## src/rtl/sata_oob_ctrl_if.sv

```systemverilog
// GTX-facing OOB and parallel data bundle for the SATA link controller.
// master = controller side, slave = transceiver side.
interface sata_oob_ctrl_if;
    logic        tx_cominit;
    logic        tx_comwake;
    logic        tx_comfinish;
    logic        rx_cominit_det;
    logic        rx_comwake_det;
    logic [31:0] rx_data;
    logic [3:0]  rx_charisk;
    logic [31:0] tx_data;
    logic [3:0]  tx_charisk;
    logic        tx_elecidle;

    modport master (
        output tx_cominit, tx_comwake, tx_data, tx_charisk, tx_elecidle,
        input  tx_comfinish, rx_cominit_det, rx_comwake_det, rx_data, rx_charisk
    );

    modport slave (
        input  tx_cominit, tx_comwake, tx_data, tx_charisk, tx_elecidle,
        output tx_comfinish, rx_cominit_det, rx_comwake_det, rx_data, rx_charisk
    );
endinterface

```

## src/rtl/sata_oob_ctrl.sv

```systemverilog
// SATA host OOB bring-up FSM: COMRESET/COMWAKE handshake, ALIGN/SYNC lock, timeout retry.
// One-cycle state latency; outputs decode from registered state, no backpressure.
module sata_oob_ctrl #(
    parameter int unsigned TIMEOUT_CYC = 132000,
    parameter int unsigned ALIGN_CNT   = 3,
    parameter int unsigned MAX_RETRY   = 15
) (
    input  logic                  clk,
    input  logic                  rst,
    input  logic                  gtx_ready,
    input  logic                  restart,
    sata_oob_ctrl_if.master       phy,
    output logic                  link_up,
    output logic                  link_fail,
    output logic [3:0]            state,
    output logic [3:0]            retry_cnt
);

    typedef enum logic [3:0] {
        ST_IDLE         = 4'd0,
        ST_COMRESET     = 4'd1,
        ST_WAIT_COMINIT = 4'd2,
        ST_COMWAKE      = 4'd3,
        ST_WAIT_COMWAKE = 4'd4,
        ST_WAIT_ALIGN   = 4'd5,
        ST_SEND_ALIGN   = 4'd6,
        ST_LINK_UP      = 4'd7,
        ST_FAIL         = 4'd8
    } st_t;

    localparam logic [31:0] PRIM_ALIGN = 32'h7B4A_4ABC;
    localparam logic [31:0] PRIM_SYNC  = 32'hB5B5_957C;
    localparam logic [31:0] PRIM_D102  = 32'h4A4A_4A4A;
    localparam logic [23:0] TMO_LAST   = 24'(TIMEOUT_CYC - 1);
    localparam logic [3:0]  MATCH_MAX  = 4'(ALIGN_CNT);
    localparam logic [3:0]  RETRY_MAX  = 4'(MAX_RETRY);

    st_t         st_q, st_nxt;
    logic [23:0] timer_q;
    logic [3:0]  retry_q, retry_nxt;
    logic [3:0]  match_q, match_nxt, match_inc;
    logic        fresh_q;
    logic        take, adv, tmo, timed, is_align, is_sync;

    assign timed     = (st_q >= ST_COMRESET) && (st_q <= ST_SEND_ALIGN);
    assign tmo       = timed && (timer_q == TMO_LAST);
    assign is_align  = (phy.rx_data == PRIM_ALIGN) && (phy.rx_charisk == 4'b0001);
    assign is_sync   = (phy.rx_data == PRIM_SYNC)  && (phy.rx_charisk == 4'b0001);
    assign match_inc = (match_q == MATCH_MAX) ? match_q : match_q + 4'd1;

    always_comb begin
        st_nxt    = st_q;
        retry_nxt = retry_q;
        match_nxt = match_q;
        take      = 1'b0;
        adv       = 1'b0;
        if (!gtx_ready) begin
            st_nxt = ST_IDLE;
            take   = (st_q != ST_IDLE);
        end else if (restart) begin
            st_nxt    = ST_COMRESET;
            retry_nxt = 4'd0;
            take      = 1'b1;
        end else begin
            case (st_q)
                ST_IDLE: begin
                    st_nxt    = ST_COMRESET;
                    retry_nxt = 4'd0;
                    adv       = 1'b1;
                end
                ST_COMRESET:     if (phy.tx_comfinish)   begin st_nxt = ST_WAIT_COMINIT; adv = 1'b1; end
                ST_WAIT_COMINIT: if (phy.rx_cominit_det) begin st_nxt = ST_COMWAKE;      adv = 1'b1; end
                ST_COMWAKE:      if (phy.tx_comfinish)   begin st_nxt = ST_WAIT_COMWAKE; adv = 1'b1; end
                ST_WAIT_COMWAKE: if (phy.rx_comwake_det) begin st_nxt = ST_WAIT_ALIGN;   adv = 1'b1; end
                ST_WAIT_ALIGN: begin
                    match_nxt = is_align ? match_inc : 4'd0;
                    if (is_align && match_inc == MATCH_MAX) begin
                        st_nxt = ST_SEND_ALIGN;
                        adv    = 1'b1;
                    end
                end
                ST_SEND_ALIGN: begin
                    match_nxt = is_sync ? match_inc : 4'd0;
                    if (is_sync && match_inc == MATCH_MAX) begin
                        st_nxt = ST_LINK_UP;
                        adv    = 1'b1;
                    end
                end
                ST_LINK_UP:      if (phy.rx_cominit_det) begin st_nxt = ST_COMWAKE;      adv = 1'b1; end
                ST_FAIL: ;
                default: begin
                    st_nxt = ST_IDLE;
                    adv    = 1'b1;
                end
            endcase
            // An advancing event on the timeout cycle wins over the retry.
            if (adv) begin
                take = 1'b1;
            end else if (tmo) begin
                take = 1'b1;
                if (retry_q < RETRY_MAX) begin
                    st_nxt    = ST_COMRESET;
                    retry_nxt = retry_q + 4'd1;
                end else begin
                    st_nxt = ST_FAIL;
                end
            end
        end
        if (take && st_nxt == ST_LINK_UP) retry_nxt = 4'd0;
        if (take) match_nxt = 4'd0;
    end

    always_ff @(posedge clk) begin
        if (rst) begin
            st_q    <= ST_IDLE;
            timer_q <= 24'd0;
            retry_q <= 4'd0;
            match_q <= 4'd0;
            fresh_q <= 1'b0;
        end else begin
            st_q    <= st_nxt;
            retry_q <= retry_nxt;
            match_q <= match_nxt;
            // fresh_q marks the first cycle after any entry, including timeout re-entry of COMRESET.
            fresh_q <= take;
            if (take)       timer_q <= 24'd0;
            else if (timed) timer_q <= timer_q + 24'd1;
        end
    end

    always_comb begin
        phy.tx_data    = 32'd0;
        phy.tx_charisk = 4'd0;
        case (st_q)
            ST_WAIT_ALIGN: begin phy.tx_data = PRIM_D102;  phy.tx_charisk = 4'b0000; end
            ST_SEND_ALIGN: begin phy.tx_data = PRIM_ALIGN; phy.tx_charisk = 4'b0001; end
            ST_LINK_UP:    begin phy.tx_data = PRIM_SYNC;  phy.tx_charisk = 4'b0001; end
            default: ;
        endcase
    end

    assign phy.tx_cominit  = (st_q == ST_COMRESET) && fresh_q;
    assign phy.tx_comwake  = (st_q == ST_COMWAKE)  && fresh_q;
    assign phy.tx_elecidle = !((st_q >= ST_WAIT_ALIGN) && (st_q <= ST_LINK_UP));
    assign link_up         = (st_q == ST_LINK_UP);
    assign link_fail       = (st_q == ST_FAIL);
    assign state           = st_q;
    assign retry_cnt       = retry_q;

endmodule

```

## src/flat_wrapper.sv

```systemverilog
// flat-port wrapper written by rule: the top's interface ports become plain ports
module sata_oob_ctrl_flat 
#(
    parameter int unsigned TIMEOUT_CYC = 132000,
    parameter int unsigned ALIGN_CNT   = 3,
    parameter int unsigned MAX_RETRY   = 15
)
  (clk, rst, gtx_ready, restart, link_up, link_fail, state, retry_cnt, phy_tx_cominit, phy_tx_comwake, phy_tx_data, phy_tx_charisk, phy_tx_elecidle, phy_tx_comfinish, phy_rx_cominit_det, phy_rx_comwake_det, phy_rx_data, phy_rx_charisk);
  sata_oob_ctrl_if phy_i ();
  input  logic clk;
  input  logic rst;
  input  logic gtx_ready;
  input  logic restart;
  output logic link_up;
  output logic link_fail;
  output logic [3:0] state;
  output logic [3:0] retry_cnt;
  output wire logic [$bits(phy_i.tx_cominit)-1:0] phy_tx_cominit;
  output wire logic [$bits(phy_i.tx_comwake)-1:0] phy_tx_comwake;
  output wire logic [$bits(phy_i.tx_data)-1:0] phy_tx_data;
  output wire logic [$bits(phy_i.tx_charisk)-1:0] phy_tx_charisk;
  output wire logic [$bits(phy_i.tx_elecidle)-1:0] phy_tx_elecidle;
  input wire logic [$bits(phy_i.tx_comfinish)-1:0] phy_tx_comfinish;
  input wire logic [$bits(phy_i.rx_cominit_det)-1:0] phy_rx_cominit_det;
  input wire logic [$bits(phy_i.rx_comwake_det)-1:0] phy_rx_comwake_det;
  input wire logic [$bits(phy_i.rx_data)-1:0] phy_rx_data;
  input wire logic [$bits(phy_i.rx_charisk)-1:0] phy_rx_charisk;
  assign phy_tx_cominit = phy_i.tx_cominit;
  assign phy_tx_comwake = phy_i.tx_comwake;
  assign phy_tx_data = phy_i.tx_data;
  assign phy_tx_charisk = phy_i.tx_charisk;
  assign phy_tx_elecidle = phy_i.tx_elecidle;
  assign phy_i.tx_comfinish = phy_tx_comfinish;
  assign phy_i.rx_cominit_det = phy_rx_cominit_det;
  assign phy_i.rx_comwake_det = phy_rx_comwake_det;
  assign phy_i.rx_data = phy_rx_data;
  assign phy_i.rx_charisk = phy_rx_charisk;
  sata_oob_ctrl #(.TIMEOUT_CYC(TIMEOUT_CYC), .ALIGN_CNT(ALIGN_CNT), .MAX_RETRY(MAX_RETRY)) u_core (.clk(clk), .rst(rst), .gtx_ready(gtx_ready), .restart(restart), .phy(phy_i), .link_up(link_up), .link_fail(link_fail), .state(state), .retry_cnt(retry_cnt));
endmodule
```

## config.mk

```make
export PLATFORM = ihp-sg13g2
export DESIGN_NAME = sata_oob_ctrl_flat
export DESIGN_NICKNAME = d
export VERILOG_FILES = /design/src/rtl/sata_oob_ctrl_if.sv /design/src/rtl/sata_oob_ctrl.sv /design/src/flat_wrapper.sv
export SDC_FILE = /design/constraint.sdc
export NUM_CORES = 1
export LEC_CHECK = 0
export BUFFER_PORTS_ARGS = -buffer_cell sg13g2_buf_2
export CORE_UTILIZATION = 57
export DETAILED_ROUTE_END_ITERATION = 10
export HOLD_SLACK_MARGIN = 0.03
export PLACE_DENSITY = 0.87
export REMOVE_ABC_BUFFERS = 1
export SLEW_MARGIN = 5
export SYNTH_ARGS = -nofsm -noshare
export SYNTH_HDL_FRONTEND = slang
export SYNTH_SLANG_ARGS = --single-unit
export TNS_END_PERCENT = 10
```

## constraint.sdc

```tcl
create_clock -name clk -period 3.7 [get_ports clk]
set_input_delay 0.555 -clock clk [delete_from_list [all_inputs] [get_ports clk]]
set_output_delay 0.555 -clock clk [all_outputs]
set_load 0.01 [all_outputs]
```

## Word level (Yosys, flattened, before mapping)

Index checks and enable logic that the tools add are counted.

| storage, ports and cells | value |
|---|---|
| bits of input ports | 43 |
| register bits | 37 |
| word-level logic and storage cells | 84 |
| output and inout bits | 49 |

| operators by class | value |
|---|---|
| add/subtract/negate cells | 3 |
| reduce and logical (&&, ||, !) cells | 20 |
| bitwise logic cells | 1 |
| multiplexer cells | 35 |
| equality and inequality tests | 15 |
| magnitude comparators | 5 |

Operators with widths:

| cell | count |
|---|---|
| one-hot mux 32 bit (3 select lines) | 1 |
| two-way mux 4 bit | 19 |
| == test 32 x 31 -> 1 bit, second input constant | 1 |
| == test 32 bit, second input constant | 1 |
| one-hot mux 4 bit (8 select lines) | 1 |
| adder 24 x 1 -> 24 bit, second input constant | 1 |
| == test 24 x 18 -> 1 bit, second input constant | 1 |
| == test 4 x 3 -> 1 bit, second input constant | 5 |
| == test 4 x 2 -> 1 bit, second input constant | 4 |
| two-way mux 1 bit | 12 |
| logical AND 1 bit | 10 |
| OR reduction 2 bit | 5 |
| adder 4 x 1 -> 4 bit, second input constant | 2 |
| == test 4 x 1 -> 1 bit, second input constant | 2 |
| less-or-equal comparator 4 x 3 -> 1 bit, second input constant | 2 |
| one-hot mux 4 bit (2 select lines) | 1 |
| one-hot mux 1 bit (6 select lines) | 1 |
| == test 4 bit, second input constant | 1 |
| >= comparator 4 x 1 -> 1 bit, second input constant | 1 |
| >= comparator 4 x 3 -> 1 bit, second input constant | 1 |
| zero test 4 bit | 1 |
| < comparator 4 bit, second input constant | 1 |
| nonzero test 4 bit | 1 |
| AND reduction 3 bit | 1 |
| 3 further kinds | 3 |

## Logic depth before layout (Yosys ltp)

Gate-level depths: netlist (run 1).

| depth | value |
|---|---|
| word-level depth | 14 |
| gate-level depth with buffers | 10 |
| gate-level depth less buffers | 7 |

## Worst setup path after synthesis (run 1)

Ideal clock, no wire load.

| path | value |
|---|---|
| path type | input to register |
| from | input phy_rx_data[18] |
| to | register u_core.retry_q[0] (netlist: u_core.retry_cnt[0]) |
| buffers on the path | 0 |
| data required time | 3.558 ns |
| stages | 7 |
| arrival time | 1.715 ns |
| setup time | 0.142 ns |
| slack | 1.842 ns |
| path through | nor4_1 nand4_1 nor4_1 a21oi_1 or4_1 nor4_1 a221oi_1 |

| on the way | value |
|---|---|
| longest elaborated chain between the ends | 13 |
| elaborated cells on any way between the ends | 26 |
| classes of those cells | eq/ne (3); mux (17); reduce/logical (6) |

RTL lines:

| what | RTL line | text |
|---|---|---|
| from (decl) | flat_wrapper.sv:26 | `input wire logic [$bits(phy_i.rx_data)-1:0] phy_rx_data;` |
| == test 32 x 31 -> 1 bit / == test 32 bit (equally long branches) | sata_oob_ctrl.sv:47, sata_oob_ctrl.sv:48 |  |
| logical AND 1 bit, on equally long branches | sata_oob_ctrl.sv:47, sata_oob_ctrl.sv:48 |  |
| logical AND 1 bit, on equally long branches | sata_oob_ctrl.sv:77, sata_oob_ctrl.sv:84 |  |
| two-way mux 1 bit, on equally long branches | sata_oob_ctrl.sv:77, sata_oob_ctrl.sv:84 |  |
| one-hot mux 1 bit (6 select lines) | sata_oob_ctrl.sv:65 | `case (st_q)` |
| two-way mux 1 bit | sata_oob_ctrl.sv:60 | `end else if (restart) begin` |
| two-way mux 1 bit | sata_oob_ctrl.sv:57 | `if (!gtx_ready) begin` |
| two-way mux 4 bit | sata_oob_ctrl.sv:97 | `if (adv) begin` |
| two-way mux 4 bit | sata_oob_ctrl.sv:60 |  |
| two-way mux 4 bit | sata_oob_ctrl.sv:57 |  |
| == test 4 x 3 -> 1 bit | sata_oob_ctrl.sv:109 | `if (take && st_nxt == ST_LINK_UP) retry_nxt = 4'd0;` |
| logical AND 1 bit | sata_oob_ctrl.sv:109 |  |
| OR reduction 2 bit (no source line) | - |  |
| to (signal assigned) | sata_oob_ctrl.sv:122 | `retry_q <= retry_nxt;` |
| to (decl) | sata_oob_ctrl.sv:40 | `logic [3:0] retry_q, retry_nxt;` |

Parallel ways exist; a longest one is shown, timed or not. The select of a mux whose other input is x is not followed.
A chain may end at the register's enable or synchronous reset.

## Worst setup path in the final report (run 1)

| path | value |
|---|---|
| from | register u_core.st_q[0] (netlist: u_core.state[0]) |
| to | register u_core.match_q[1] |

| on the way | value |
|---|---|
| longest elaborated chain between the ends | 9 |
| elaborated cells on any way between the ends | 26 |
| classes of those cells | order compare (2); eq/ne (8); mux (8); reduce/logical (8) |

RTL lines:

| what | RTL line | text |
|---|---|---|
| from (decl) | sata_oob_ctrl.sv:38 | `st_t st_q, st_nxt;` |
| from (signal assigned) | sata_oob_ctrl.sv:121 | `st_q <= st_nxt;` |
| == test 4 x 2 -> 1 bit, or another cell as far along | sata_oob_ctrl.sv:65 |  |
| OR reduction 2 bit (no source line) | - |  |
| one-hot mux 1 bit (6 select lines) | sata_oob_ctrl.sv:65 |  |
| two-way mux 1 bit | sata_oob_ctrl.sv:60 |  |
| two-way mux 1 bit | sata_oob_ctrl.sv:57 |  |
| two-way mux 1 bit | sata_oob_ctrl.sv:97 |  |
| two-way mux 1 bit | sata_oob_ctrl.sv:60 |  |
| two-way mux 1 bit | sata_oob_ctrl.sv:57 |  |
| OR reduction 2 bit (no source line) | - |  |
| to (signal assigned) | sata_oob_ctrl.sv:123 | `match_q <= match_nxt;` |
| to (decl) | sata_oob_ctrl.sv:41 | `logic [3:0] match_q, match_nxt, match_inc;` |

Parallel ways exist; a longest one is shown, timed or not. The select of a mux whose other input is x is not followed.

==> impl_results.rst, run 1 <==
.. list-table::
   :header-rows: 1

   * - Metric
     - Value
   * - CP Data Arrival Time
     - about 2.3 ns
   * - Peak VDD IR
     - between 0.0015 and 0.002 V
   * - Critical path's slowest cell
     - sg13g2_a221oi_1
   * - Longest individual stage delay on the worst path
     - approximately 0.30 ns
   * - Number of DRC markers after the initial detailed-route iteration
     - around 240
   * - Largest fanout on the critical path
     - 8
   * - Starting density of the core
     - 60.3%
   * - Transition time at the pin with the least slew margin
     - 0.489 ns
   * - Worst setup path category
     - reg2reg
   * - DIE AREA
     - approximately 16000 um^2
   * - Vias
     - ~2.6k
   * - Detailed-routed wire length on Metal4
     - 403 um
   * - Htree depth
     - 3
   * - Placed wire-length estimate
     - 8160 um
   * - Number of instances in the synthesized netlist
     - 349
   * - Final sum of negative setup slack
     - 0 ns
   * - Headroom to the max-slew limit
     - 80.5%
   * - Layout cell share with drive strength beyond 1
     - 21.5%
   * - Top cells by area in the synthesized netlist
     - sg13g2_dfrbpq_1, sg13g2_nor2_1, sg13g2_buf_1
   * - Number of fillers in the final layout
     - 404
   * - Endpoints failing hold
     - 0
   * - Highest Clock Rate
     - approximately 450 MHz
   * - Die height
     - between 100 and 150 um
   * - IO Count
     - 92
   * - Maximum count of clock buffers along a single path
     - 2
   * - Number of nets with antenna violations after detailed routing
     - 0
   * - Number of maximum-capacitance violations
     - 0
   * - Area of the mapped netlist
     - approximately 4800 um^2
   * - Post-synth top area share
     - 37.9%
   * - Number of input and output port buffers inserted
     - 86
   * - Number of slew-limit violations in the final report
     - 0
   * - Wire length reported by the detailed router
     - just under 10000 um
   * - Area of all placed cells without fillers
     - 5760 um^2
   * - Layout-stage area growth over the synthesis result
     - 20.5%
   * - Kind of launch point of the worst setup path
     - register
   * - Final Wtd Congestion
     - about 0.46
   * - Total power per unit cell area
     - about 130 nW/um^2
   * - Number of gates resized after CTS
     - 0
   * - Clock root buffer master
     - sg13g2_buf_4
   * - Metal3 routed WL
     - 3930 um
   * - Status
     - finished, final reports clean
   * - Cell taking the most area after synthesis
     - sg13g2_dfrbpq_1
   * - Final-stage net count
     - a little over 500
   * - Sequential area share after synthesis
     - a little under two fifths
   * - Register area
     - ~1800 um^2
   * - First-pass GRT wire length
     - around 15000 um
   * - Number of sinks driven by the clock tree
     - 37
   * - Synthesized area per cell
     - between 10 and 15 um^2
   * - CP delay by family, top
     - buffers and inverters
   * - Placed instance area
     - 5620 um^2
   * - Sum of routed wire segments on Metal2
     - 5340 um
   * - Combined area of the multi-input logic cells
     - about 2500 um^2
   * - Warnings, synthesis
     - 1
   * - Vias in the first global route
     - around 2.4k
   * - Pin count of the biggest net entering global routing
     - 9
   * - Setup repair after global routing missed its margin
     - false
   * - Yosys reg bits
     - 37
   * - Number of different library cells in the post-synthesis netlist
     - 34
   * - Count leader, synth
     - sg13g2_nor2_1
   * - Number of tapcells
     - 0
   * - Die width
     - ~130 um
   * - Number of buffers added for setup after CTS
     - 0
   * - Commonest cells in the netlist
     - sg13g2_nor2_1, sg13g2_dfrbpq_1, sg13g2_buf_1, sg13g2_nand2_1, sg13g2_nor4_1
   * - GR Overflow Total
     - 0
   * - CTS tree
     - done
   * - Hold WS
     - roughly 0.30 ns
   * - Routed vias/inst
     - between 5 and 6
   * - Most repeated library cell on the critical path
     - sg13g2_buf_1
   * - Total Power
     - slightly below 800 uW
   * - Final clock period utilization by the worst path
     - 60.6%
   * - Core area
     - 7930 um^2
   * - Reg clk slew, reported paths
     - ~0.040 ns
   * - Final setup skew
     - about 0.0042 ns
   * - GRT Overall Usage
     - 8.48%
   * - Number of antenna cells inserted
     - 0
   * - Min-delay worst type
     - reg2reg
   * - Final Setup Violations
     - 0
   * - Required time of the critical path
     - ~3.8 ns
   * - Antenna violations before repair
     - 0
   * - Pins over their fanout limit
     - 0
   * - Worst skew pair latency
     - 0.22 ns
   * - Drt first pass iters
     - 4
   * - Routed wire length per instance
     - between 20 and 25 um
   * - Ys flop type
     - sg13g2_dfrbpq_1
   * - Buffers and inverters on the worst path
     - 5
   * - Leakage dissipation
     - 156 nW
   * - Num rows
     - 23
   * - Post-route DRC
     - 0
   * - CTS Hold Buffers Added
     - 0
   * - Final worst path period need
     - roughly 2.2 ns
   * - Number of buffers added by the clock tree synthesis step
     - 9
   * - Critical path cell sequence
     - buf_1 -> nor2b_1 -> o21ai_1 -> a221oi_1 -> inv_1 -> nor4_1 -> o21ai_1 -> buf_1 -> buf_1 -> buf_1 -> nor3_1
   * - Critical path capture point type
     - register
[sequential cells by signal, indices dropped and copies added (netlist names)]
| signal | flops |
|---|---|
| u_core.timer_q | 24 |
| u_core.match_q | 4 |
| u_core.retry_cnt | 4 |
| u_core.state | 4 |
| u_core.fresh_q | 1 |
[area by class of cell]
cell class	count	area share, %
inverter	18	1.70
clock buffer	9	2.27
clock inverter	3	0.283
tie	42	5.29
sequential	37	31.5
multi-input combinational	253	43.8
timing repair buffer	99	15.2
[tightest hold or removal path, cell delays in order, from the launching register on]
cell,delay (ns)
sg13g2_dfrbpq_1,0.18
sg13g2_a21oi_1,0.05
sg13g2_nor3_1,0.03
[stage by stage]
step	std cells	setup slack [ns]	util, %
floorplan	350	1.48	-
global placement	449	1.43	70.8
detailed placement	449	1.36	70.8
CTS	461	1.46	72.7
global route	461	1.16	72.7
finish	461	1.46	72.7
[layout by cell type, fill, tap and decap left out]
master and count:
sg13g2_o21ai_1 11, sg13g2_buf_4 9, sg13g2_mux2_1 1, sg13g2_or2_1 4
sg13g2_nand3_1 15, sg13g2_nor2_2 1, sg13g2_buf_1 13, sg13g2_nor2_1 47
sg13g2_dfrbpq_1 37, sg13g2_xor2_1 11, sg13g2_buf_2 86, sg13g2_a22oi_1 1
sg13g2_nor2b_1 9, sg13g2_and3_1 4, sg13g2_xnor2_1 14, sg13g2_nand3b_1 4
sg13g2_a221oi_1 5, sg13g2_nand2b_1 11, sg13g2_or3_1 1, sg13g2_a21oi_2 1
sg13g2_and4_1 5, sg13g2_nand4_1 18, sg13g2_nor4_2 2, sg13g2_nand2_1 26
sg13g2_and2_1 13, sg13g2_nor3_1 11, sg13g2_tiehi 37, sg13g2_nor4_1 19
sg13g2_inv_1 21, sg13g2_or4_1 4, sg13g2_a21o_1 2, sg13g2_a21oi_1 13
sg13g2_tielo 5
[layer usage]
layer	part of all wire, %	track usage [%]
Metal2	55	23.6
Metal3	41	11.8
Metal4	4.2	0
Metal5	0	0
[power by group]
| group | internal [mW] | switching [mW] |
|---|---|---|
| clock | 0.0913 | 0.0853 |
| sequential | 0.542 | 0.00102 |
| combinational | 0.0210 | 0.0278 |
[worst paths after layout]
path	startpoint	endpoint	slack [ns]	cells after the start
setup / recovery	u_core.state[0]	u_core.match_q[1]	1.46	11
hold / removal	u_core.match_q[1]	u_core.match_q[1]	0.30	2
setup reg to reg	u_core.state[0]	u_core.match_q[1]	1.46	11
hold reg to reg	u_core.match_q[1]	u_core.match_q[1]	0.30	2
[cells by family (layout without fill, tap and decap cells)]
logic type,Yosys count,after routing,share of synthesized area [%]
AOI/OAI and AO/OA,33,33,7.13
xor gates and xnor gates,25,25,7.59
buffers and inverters,57,129,8.99
DFF,37,37,37.9
muxes,1,1,0.379
other,2,42,0.303
and+or+nand+nor,194,194,37.7
(Power assumes the default switching activity.)
==> inputs of run 2 (changes only) <==
CORE_UTILIZATION = 53   (was 57)
PLACE_DENSITY = 0.82   (was 0.87)
clock period = 2.15 ns   (was 3.7 ns; I/O delays follow)
==> run 2 against run 1 <==
Via count up 0.42%; power up 73%; sequential cell count unchanged; register-to-register slack worse by 1.2 ns; count of clock-buffer cells in the layout unchanged; worst hold slack worse by 0.023 ns; design area up 0.91%; clock skew about the same; first-iteration DRC count down 24%; critical path type unchanged; largest cell class unchanged; highest routed layer unchanged.
==> impl_results.rst, run 2 (same netlist as run 1, synthesis figures left out) <==
.. list-table::
   :header-rows: 1

   * - Metric
     - Value
   * - Status
     - finished, final reports clean
   * - Number of buffers added by the clock tree synthesis step
     - 9 (unchanged)
   * - Power share of the clock group
     - 23.5% (+0.5 points)
   * - Routed vias/inst
     - 5.64 (-1.1%)
   * - Peak VDD IR
     - 0.00255 V (+40%)
   * - Wire length reported by the detailed router
     - 10400 um (+7.1%)
   * - Number of slew-limit violations in the final report
     - 0 (unchanged)
   * - Number of fillers in the final layout
     - 467 (+16%)
   * - Total power per unit cell area
     - 229 nW/um^2 (+72%)
   * - Final-stage net count
     - 510 (+1.4%)
   * - Setup slack of the most critical reg-to-reg path
     - 0.28 ns (-1.18 ns)
   * - Worst setup path category
     - reg2reg
   * - Pins over their fanout limit
     - 0 (unchanged)
   * - Pin count of the biggest net entering global routing
     - 9 (unchanged)
   * - Num rows
     - 24 (+4.3%)
   * - Commonest cells after routing, fill and taps aside
     - sg13g2_buf_2, sg13g2_nor2_1, sg13g2_dfrbpq_1, sg13g2_tiehi, sg13g2_nand2_1
   * - First-pass GRT wire length
     - 16500 um (+6.8%)
   * - Core area
     - 8580 um^2 (+8.2%)
   * - Highest Clock Rate
     - 535 MHz (+20%)
   * - Die height
     - 130 um (+2.7%)
   * - Switching power summed over all nets
     - 206 uW (+80%)
   * - Sequential cell fraction of total power
     - 70.1% (-0.6 points)
   * - Layout-stage area growth over the synthesis result
     - 21.6%
   * - Placed instance area
     - 5670 um^2 (+0.94%)
   * - Leakage dissipation
     - 191 nW (+22%)
   * - Worst skew pair latency
     - 0.22 ns (about the same)
   * - Final Wtd Congestion
     - 0.596 (+31%)
   * - Htree depth
     - 3 (unchanged)
   * - Vias
     - 2641 (+0.42%)
   * - Post-route DRC
     - 0 (unchanged)
   * - Required time of the critical path
     - 2.24 ns (-1.55 ns)
   * - Routed wire length per instance
     - 22.1 um (+5.5%)
   * - Number of DRC markers after the initial detailed-route iteration
     - 180 (-24%)
   * - Number of sinks driven by the clock tree
     - 37 (unchanged)
   * - Largest fanout on the critical path
     - 8 (unchanged)
   * - Placed wire-length estimate
     - 8670 um (+6.2%)
   * - Number of buffers added for setup after CTS
     - 0 (unchanged)
   * - CTS Hold Buffers Added
     - 0 (unchanged)
   * - Die width
     - 130 um (+2.7%)
   * - Transition time at the pin with the least slew margin
     - 0.343 ns (-0.146 ns)
   * - Depth of the worst register-to-register path
     - 9 (-2)
   * - CP Data Arrival Time
     - 1.96 ns (-0.37 ns)
   * - Vias in the first global route
     - 2539 (+4.1%)
   * - Headroom to the max-slew limit
     - 86.3% (+5.8 points)
   * - DIE AREA
     - 16900 um^2 (+5.4%)
   * - R2R Path Start
     - u_core.state[0]
   * - Setup repair after global routing missed its margin
     - false
   * - Gate power share
     - 6.4% (about the same)
   * - Antenna violations before repair
     - 0 (unchanged)
   * - Final setup skew
     - 0.00451 ns (+0.000320 ns)
   * - Final clock period utilization by the worst path
     - 87.0% (+26 points)
   * - Number of maximum-capacitance violations
     - 0 (unchanged)
   * - End point of the critical path
     - u_core.timer_q[17]
   * - Final worst path period need
     - 1.87 ns (-0.372 ns)
   * - Register containing the most flip-flops in the final layout
     - u_core.timer_q
   * - CTS tree
     - done
   * - Endpoints failing hold
     - 0 (unchanged)
   * - Max FFs per register
     - 24 (unchanged)
   * - Number of input and output port buffers inserted
     - 86 (unchanged)
   * - Area of all placed cells without fillers
     - 5820 um^2 (+0.91%)
   * - GRT Overall Usage
     - 8.37% (-0.11 points)
   * - Number of antenna cells inserted
     - 0 (unchanged)
   * - GR Overflow Total
     - 0 (unchanged)
   * - Internal power
     - 1.13 mW (+72%)
   * - Drt first pass iters
     - 4 (unchanged)
   * - Starting density of the core
     - 55.8% (-4.6 points)
   * - Maximum count of clock buffers along a single path
     - 2 (unchanged)
   * - Final sum of negative setup slack
     - 0 ns (unchanged)
   * - Clock root buffer master
     - sg13g2_buf_4
   * - Min-delay worst type
     - in2reg
   * - Critical path capture point type
     - register
   * - Layout cell share with drive strength beyond 1
     - 21.4% (-0.11 points)
   * - Number of tapcells
     - 0 (unchanged)
   * - Worst setup path start
     - u_core.state[0]
   * - Most common library cell in the layout ignoring fill and taps
     - sg13g2_buf_2
   * - Number of nets with antenna violations after detailed routing
     - 0 (unchanged)
   * - Reg clk slew, reported paths
     - 0.04 ns (about the same)
   * - Final core area utilization
     - 67.8% (-4.9 points)
   * - Switching Share
     - 15.4% (+0.61 points)
   * - Number of gates resized after CTS
     - 0 (unchanged)
   * - IO Count
     - 92 (unchanged)
   * - Final Setup Violations
     - 0 (unchanged)
   * - R2R Path End
     - u_core.timer_q[17]
   * - Kind of launch point of the worst setup path
     - register
[run 2: final cells by class]
type                       count  area (um^2)  area share (%)
sequential                    37         1810            31.2
multi-input combinational    253         2530            43.4
inverter                      18         98.0            1.68
clock inverter                 3         16.3           0.281
tie                           42          305            5.24
timing repair buffer         106          927            15.9
clock buffer                   9          131            2.25
[run 2: critical path, stage by stage, from the launching register on]
cell	delay, ns
sg13g2_dfrbpq_1	0.26
sg13g2_buf_1	0.18
sg13g2_nor2b_1	0.14
sg13g2_o21ai_1	0.07
sg13g2_a221oi_1	0.19
sg13g2_inv_1	0.14
sg13g2_nor4_1	0.23
sg13g2_o21ai_1	0.24
sg13g2_buf_1	0.21
sg13g2_nor2_1	0.09
[run 2: how the worst min path moves through the flow]
stage | start | to | slack [ns] | cells after the start
5_1_grt | gtx_ready | u_core.state[0] | 0.25 | 2
4_1_cts | rst | u_core.retry_cnt[3] | 0.27 | 2
2_1_floorplan | u_core.match_q[1] | u_core.match_q[1] | 0.27 | 2
3_3_place_gp | u_core.match_q[1] | u_core.match_q[1] | 0.28 | 2
6_report | gtx_ready | u_core.state[0] | 0.28 | 2
3_5_place_dp | u_core.match_q[1] | u_core.match_q[1] | 0.30 | 2
[run 2: power by group through the flow]
stage	clock network [mW]	registers, mW	logic (mW)
after detailed placement	0	0.946	0.0828
after floorplan	0	0.946	0.0377
after CTS	0.325	0.934	0.0834
after global routing	0.353	0.934	0.0951
after global placement	0	0.946	0.0810
final	0.313	0.935	0.0853
[run 2: through the flow]
stage          power, mW  instances  setup WS [ns]  hold WS (ns)
2_1_floorplan      0.984        350          0.159         0.273
3_3_place_gp        1.03        456          0.300         0.285
3_5_place_dp        1.03        456          0.289         0.296
4_1_cts             1.34        468          0.264         0.266
5_1_grt             1.38        468         0.0467         0.254
6_report            1.33        468          0.279         0.279
[run 2: layer usage]
metal	track usage [%]	routed length [um]	share of wire, %
Metal5	0	0	0
Metal3	11.6	4080	39
Metal4	0.248	386	3.7
Metal2	23.2	5880	57
==> inputs of run 3 (changes only) <==
ABC_AREA = 1   (was not set)
PLACE_DENSITY = 0.91   (was 0.82)
==> run 3 against run 2 <==
Combinational power decreased by 2%; via count is 2.9% lower; largest power group unchanged; die area shrank 3.1%; critical endpoint is now u_core.timer_q[19]; routed wire length down 7.3%; highest routed layer is now Metal5.
==> impl_results.rst, run 3 <==
.. list-table::
   :header-rows: 1

   * - Metric
     - Value
   * - Post-synth top area share
     - 39.5% (+1.7 points)
   * - Setup WS post-layout
     - 0.284 ns (+0.00435 ns)
   * - Number of antenna cells inserted
     - 0 (unchanged)
   * - Kind of launch point of the worst setup path
     - register
   * - Starting density of the core
     - 54.5% (-1.2 points)
   * - DIE AREA
     - 16400 um^2 (-3.1%)
   * - CP Data Arrival Time
     - 1.95 ns (about the same)
   * - Htree depth
     - 3 (unchanged)
   * - Final Setup Violations
     - 0 (unchanged)
   * - Max FFs per register
     - 24 (unchanged)
   * - R2R Path End
     - u_core.timer_q[19]
   * - Worst setup path start
     - u_core.state[3]
   * - Min-delay worst type
     - in2reg
   * - Hold WS
     - 0.256 ns (-0.0228 ns)
   * - Die height
     - 128 um (-1.5%)
   * - First-pass GRT wire length
     - 14900 um (-9.5%)
   * - Cell taking the most area after synthesis
     - sg13g2_dfrbpq_1
   * - Number of gates resized after CTS
     - 0 (unchanged)
   * - GRT Overall Usage
     - 7.94% (-0.43 points)
   * - Leakage dissipation
     - 196 nW (+2.4%)
   * - Area of the mapped netlist
     - 4580 um^2 (-4.2%)
   * - Synthesized area per cell
     - 12.2 um^2 (-11%)
   * - GR Overflow Total
     - 0 (unchanged)
   * - Register area
     - 1810 um^2 (unchanged)
   * - Terminating pin of the worst hold path
     - u_core.state[2]
   * - Setup repair after global routing missed its margin
     - false
   * - Start point of the worst hold path
     - rst
   * - Wire length reported by the detailed router
     - 9600 um (-7.3%)
   * - Setup Slack @ Placement
     - 0.250 ns (-0.0384 ns)
   * - Number of input and output port buffers inserted
     - 86 (unchanged)
   * - Num rows
     - 24 (unchanged)
   * - Final clock period utilization by the worst path
     - 86.8% (-0.20 points)
   * - Commonest cells after routing, fill and taps aside
     - sg13g2_buf_2, sg13g2_inv_1, sg13g2_nor2_1, sg13g2_nand2_1
   * - Layout cell share with drive strength beyond 1
     - 22.4% (+1.0 points)
   * - Final worst path period need
     - 1.87 ns (-0.00435 ns)
   * - CTS Hold Buffers Added
     - 0 (unchanged)
   * - IO Count
     - 92 (unchanged)
   * - R2R Path Start
     - u_core.state[3]
   * - Peak VDD IR
     - 0.00180 V (-29%)
   * - Post-route DRC
     - 0 (unchanged)
   * - Number of different library cells in the post-synthesis netlist
     - 32 (-5.9%)
   * - CTS tree
     - done
   * - Number of sinks driven by the clock tree
     - 37 (unchanged)
   * - Number of nets with antenna violations after detailed routing
     - 0 (unchanged)
   * - Routed vias/inst
     - 5.27 (-6.7%)
   * - Warnings, synthesis
     - 1 (unchanged)
   * - Maximum count of clock buffers along a single path
     - 2 (unchanged)
   * - Required time of the critical path
     - 2.23 ns (about the same)
   * - Die width
     - 128 um (-1.5%)
   * - Setup slack of the most critical reg-to-reg path
     - 0.28 ns (about the same)
   * - Endpoints failing hold
     - 0 (unchanged)
   * - Pin count of the biggest net entering global routing
     - 9 (unchanged)
   * - Transition time at the pin with the least slew margin
     - 0.285 ns (-0.0583 ns)
   * - Total power per unit cell area
     - 238 nW/um^2 (+3.9%)
   * - Number of buffers added for setup after CTS
     - 0 (unchanged)
   * - Final Wtd Congestion
     - 0.455 (-24%)
   * - Reg clk slew, reported paths
     - 0.04 ns (about the same)
   * - Depth of the worst register-to-register path
     - 14 (+5)
   * - Number of instances in the synthesized netlist
     - 376 (+7.7%)
   * - Ys flop type
     - sg13g2_dfrbpq_1
   * - Final setup skew
     - 0.00424 ns (-0.000270 ns)
   * - Highest Clock Rate
     - 536 MHz (+0.23%)
   * - Vias in the first global route
     - 2542 (+0.12%)
   * - Drt first pass iters
     - 4 (unchanged)
   * - Number of tapcells
     - 0 (unchanged)
   * - Largest fanout on the critical path
     - 8 (unchanged)
   * - Clock root buffer master
     - sg13g2_buf_4
   * - Most common library cell in the layout ignoring fill and taps
     - sg13g2_buf_2
   * - Number of DRC markers after the initial detailed-route iteration
     - 192 (+6.7%)
   * - Number of buffers added by the clock tree synthesis step
     - 9 (unchanged)
   * - Headroom to the max-slew limit
     - 88.6% (+2.3 points)
   * - Number of slew-limit violations in the final report
     - 0 (unchanged)
   * - Placed wire-length estimate
     - 8310 um (-4.2%)
   * - Sequential area share after synthesis
     - 39.5% (+1.7 points)
   * - Top cells by area in the synthesized netlist
     - sg13g2_dfrbpq_1, sg13g2_nor2_1, sg13g2_inv_1
   * - Status
     - finished, final reports clean
   * - Number of fillers in the final layout
     - 457 (-2.1%)
   * - Worst hold stages
     - 2 (unchanged)
   * - Commonest cells in the netlist
     - sg13g2_inv_1, sg13g2_nor2_1, sg13g2_nand2_1, sg13g2_dfrbpq_1
   * - Vias
     - 2565 (-2.9%)
   * - Worst setup path category
     - reg2reg
   * - Worst skew pair latency
     - 0.22 ns (about the same)
   * - Core area
     - 8400 um^2 (-2.0%)
   * - Critical path capture point type
     - register
   * - Yosys reg bits
     - 37 (unchanged)
   * - Final sum of negative setup slack
     - 0 ns (unchanged)
   * - Antenna violations before repair
     - 0 (unchanged)
   * - Pins over their fanout limit
     - 0 (unchanged)
   * - Routed wire length per instance
     - 19.7 um (-11%)
   * - Register containing the most flip-flops in the final layout
     - u_core.timer_q
   * - Combined area of the multi-input logic cells
     - 2130 um^2 (-16%)
   * - Final-stage net count
     - 529 (+3.7%)
   * - Layout-stage area growth over the synthesis result
     - 21.5%
   * - Number of maximum-capacitance violations
     - 0 (unchanged)
-- run 3: kinds of logic (layout without fill, tap and decap cells) --
group / count (synthesis) / count (layout) / synth area share (%)
AND/OR/NAND/NOR: 215 / 215 / 40.8
buffers and inverters: 96 / 167 / 13.8
flip-flops: 37 / 37 / 39.5
AO/OA/AOI/OAI: 25 / 25 / 5.22
other: 2 / 42 / 0.317
XOR/XNOR: 1 / 1 / 0.317
-- run 3: worst max-delay path by stage --
stage          slack (ns)  cells past startpoint                 end
4_1_cts              0.23                     16  u_core.timer_q[19]
3_3_place_gp         0.32                     16  u_core.timer_q[19]
6_report             0.28                     14  u_core.timer_q[19]
5_1_grt              0.09                     10  u_core.timer_q[22]
3_5_place_dp         0.25                     16  u_core.timer_q[19]
2_1_floorplan        0.09                     17  u_core.timer_q[22]
-- run 3: metrics by stage --
stage	cell area (um^2)	utilization, %	total power [mW]	cells
floorplan	4580	-	0.985	382
global placement	5420	64.4	1.02	475
detailed placement	5420	64.4	1.03	475
CTS	5560	66.2	1.33	487
global route	5570	66.2	1.37	487
finish	5570	66.2	1.33	487
-- run 3: power breakdown --
group / internal (mW) / switching, mW
sequential: 0.933 / 0.00193
combinational: 0.0333 / 0.0499
clock: 0.157 / 0.149
-- run 3: layer usage --
layer | track usage (%) | wire (um) | vias to the layer above
Metal2 | 20.3 | 4870 | 1100
Metal5 | 0 | 34 | -
Metal1 | - | - | 1395
Metal4 | 0.0584 | 321 | 3
Metal3 | 12.4 | 4370 | 67
-- run 3: layout make-up --
cell class	count	area share, %
timing repair buffer	93	14.9
clock inverter	3	0.293
inverter	62	6.19
sequential	37	32.6
clock buffer	9	2.35
multi-input combinational	241	38.2
tie	42	5.48
-- run 3: worst max-delay path, stage by stage (launching register included) --
cell and delay (ns):
sg13g2_dfrbpq_1 0.25, sg13g2_nor2_2 0.08, sg13g2_nand3_1 0.07, sg13g2_buf_1 0.12, sg13g2_nand2_1 0.06, sg13g2_a22oi_1 0.11
sg13g2_nand3b_1 0.10, sg13g2_nor2_1 0.16, sg13g2_nand2_1 0.10, sg13g2_nor2_1 0.07, sg13g2_nand2b_1 0.08, sg13g2_nand2_1 0.06
sg13g2_nand2_1 0.16, sg13g2_buf_1 0.19, sg13g2_nor3_1 0.13
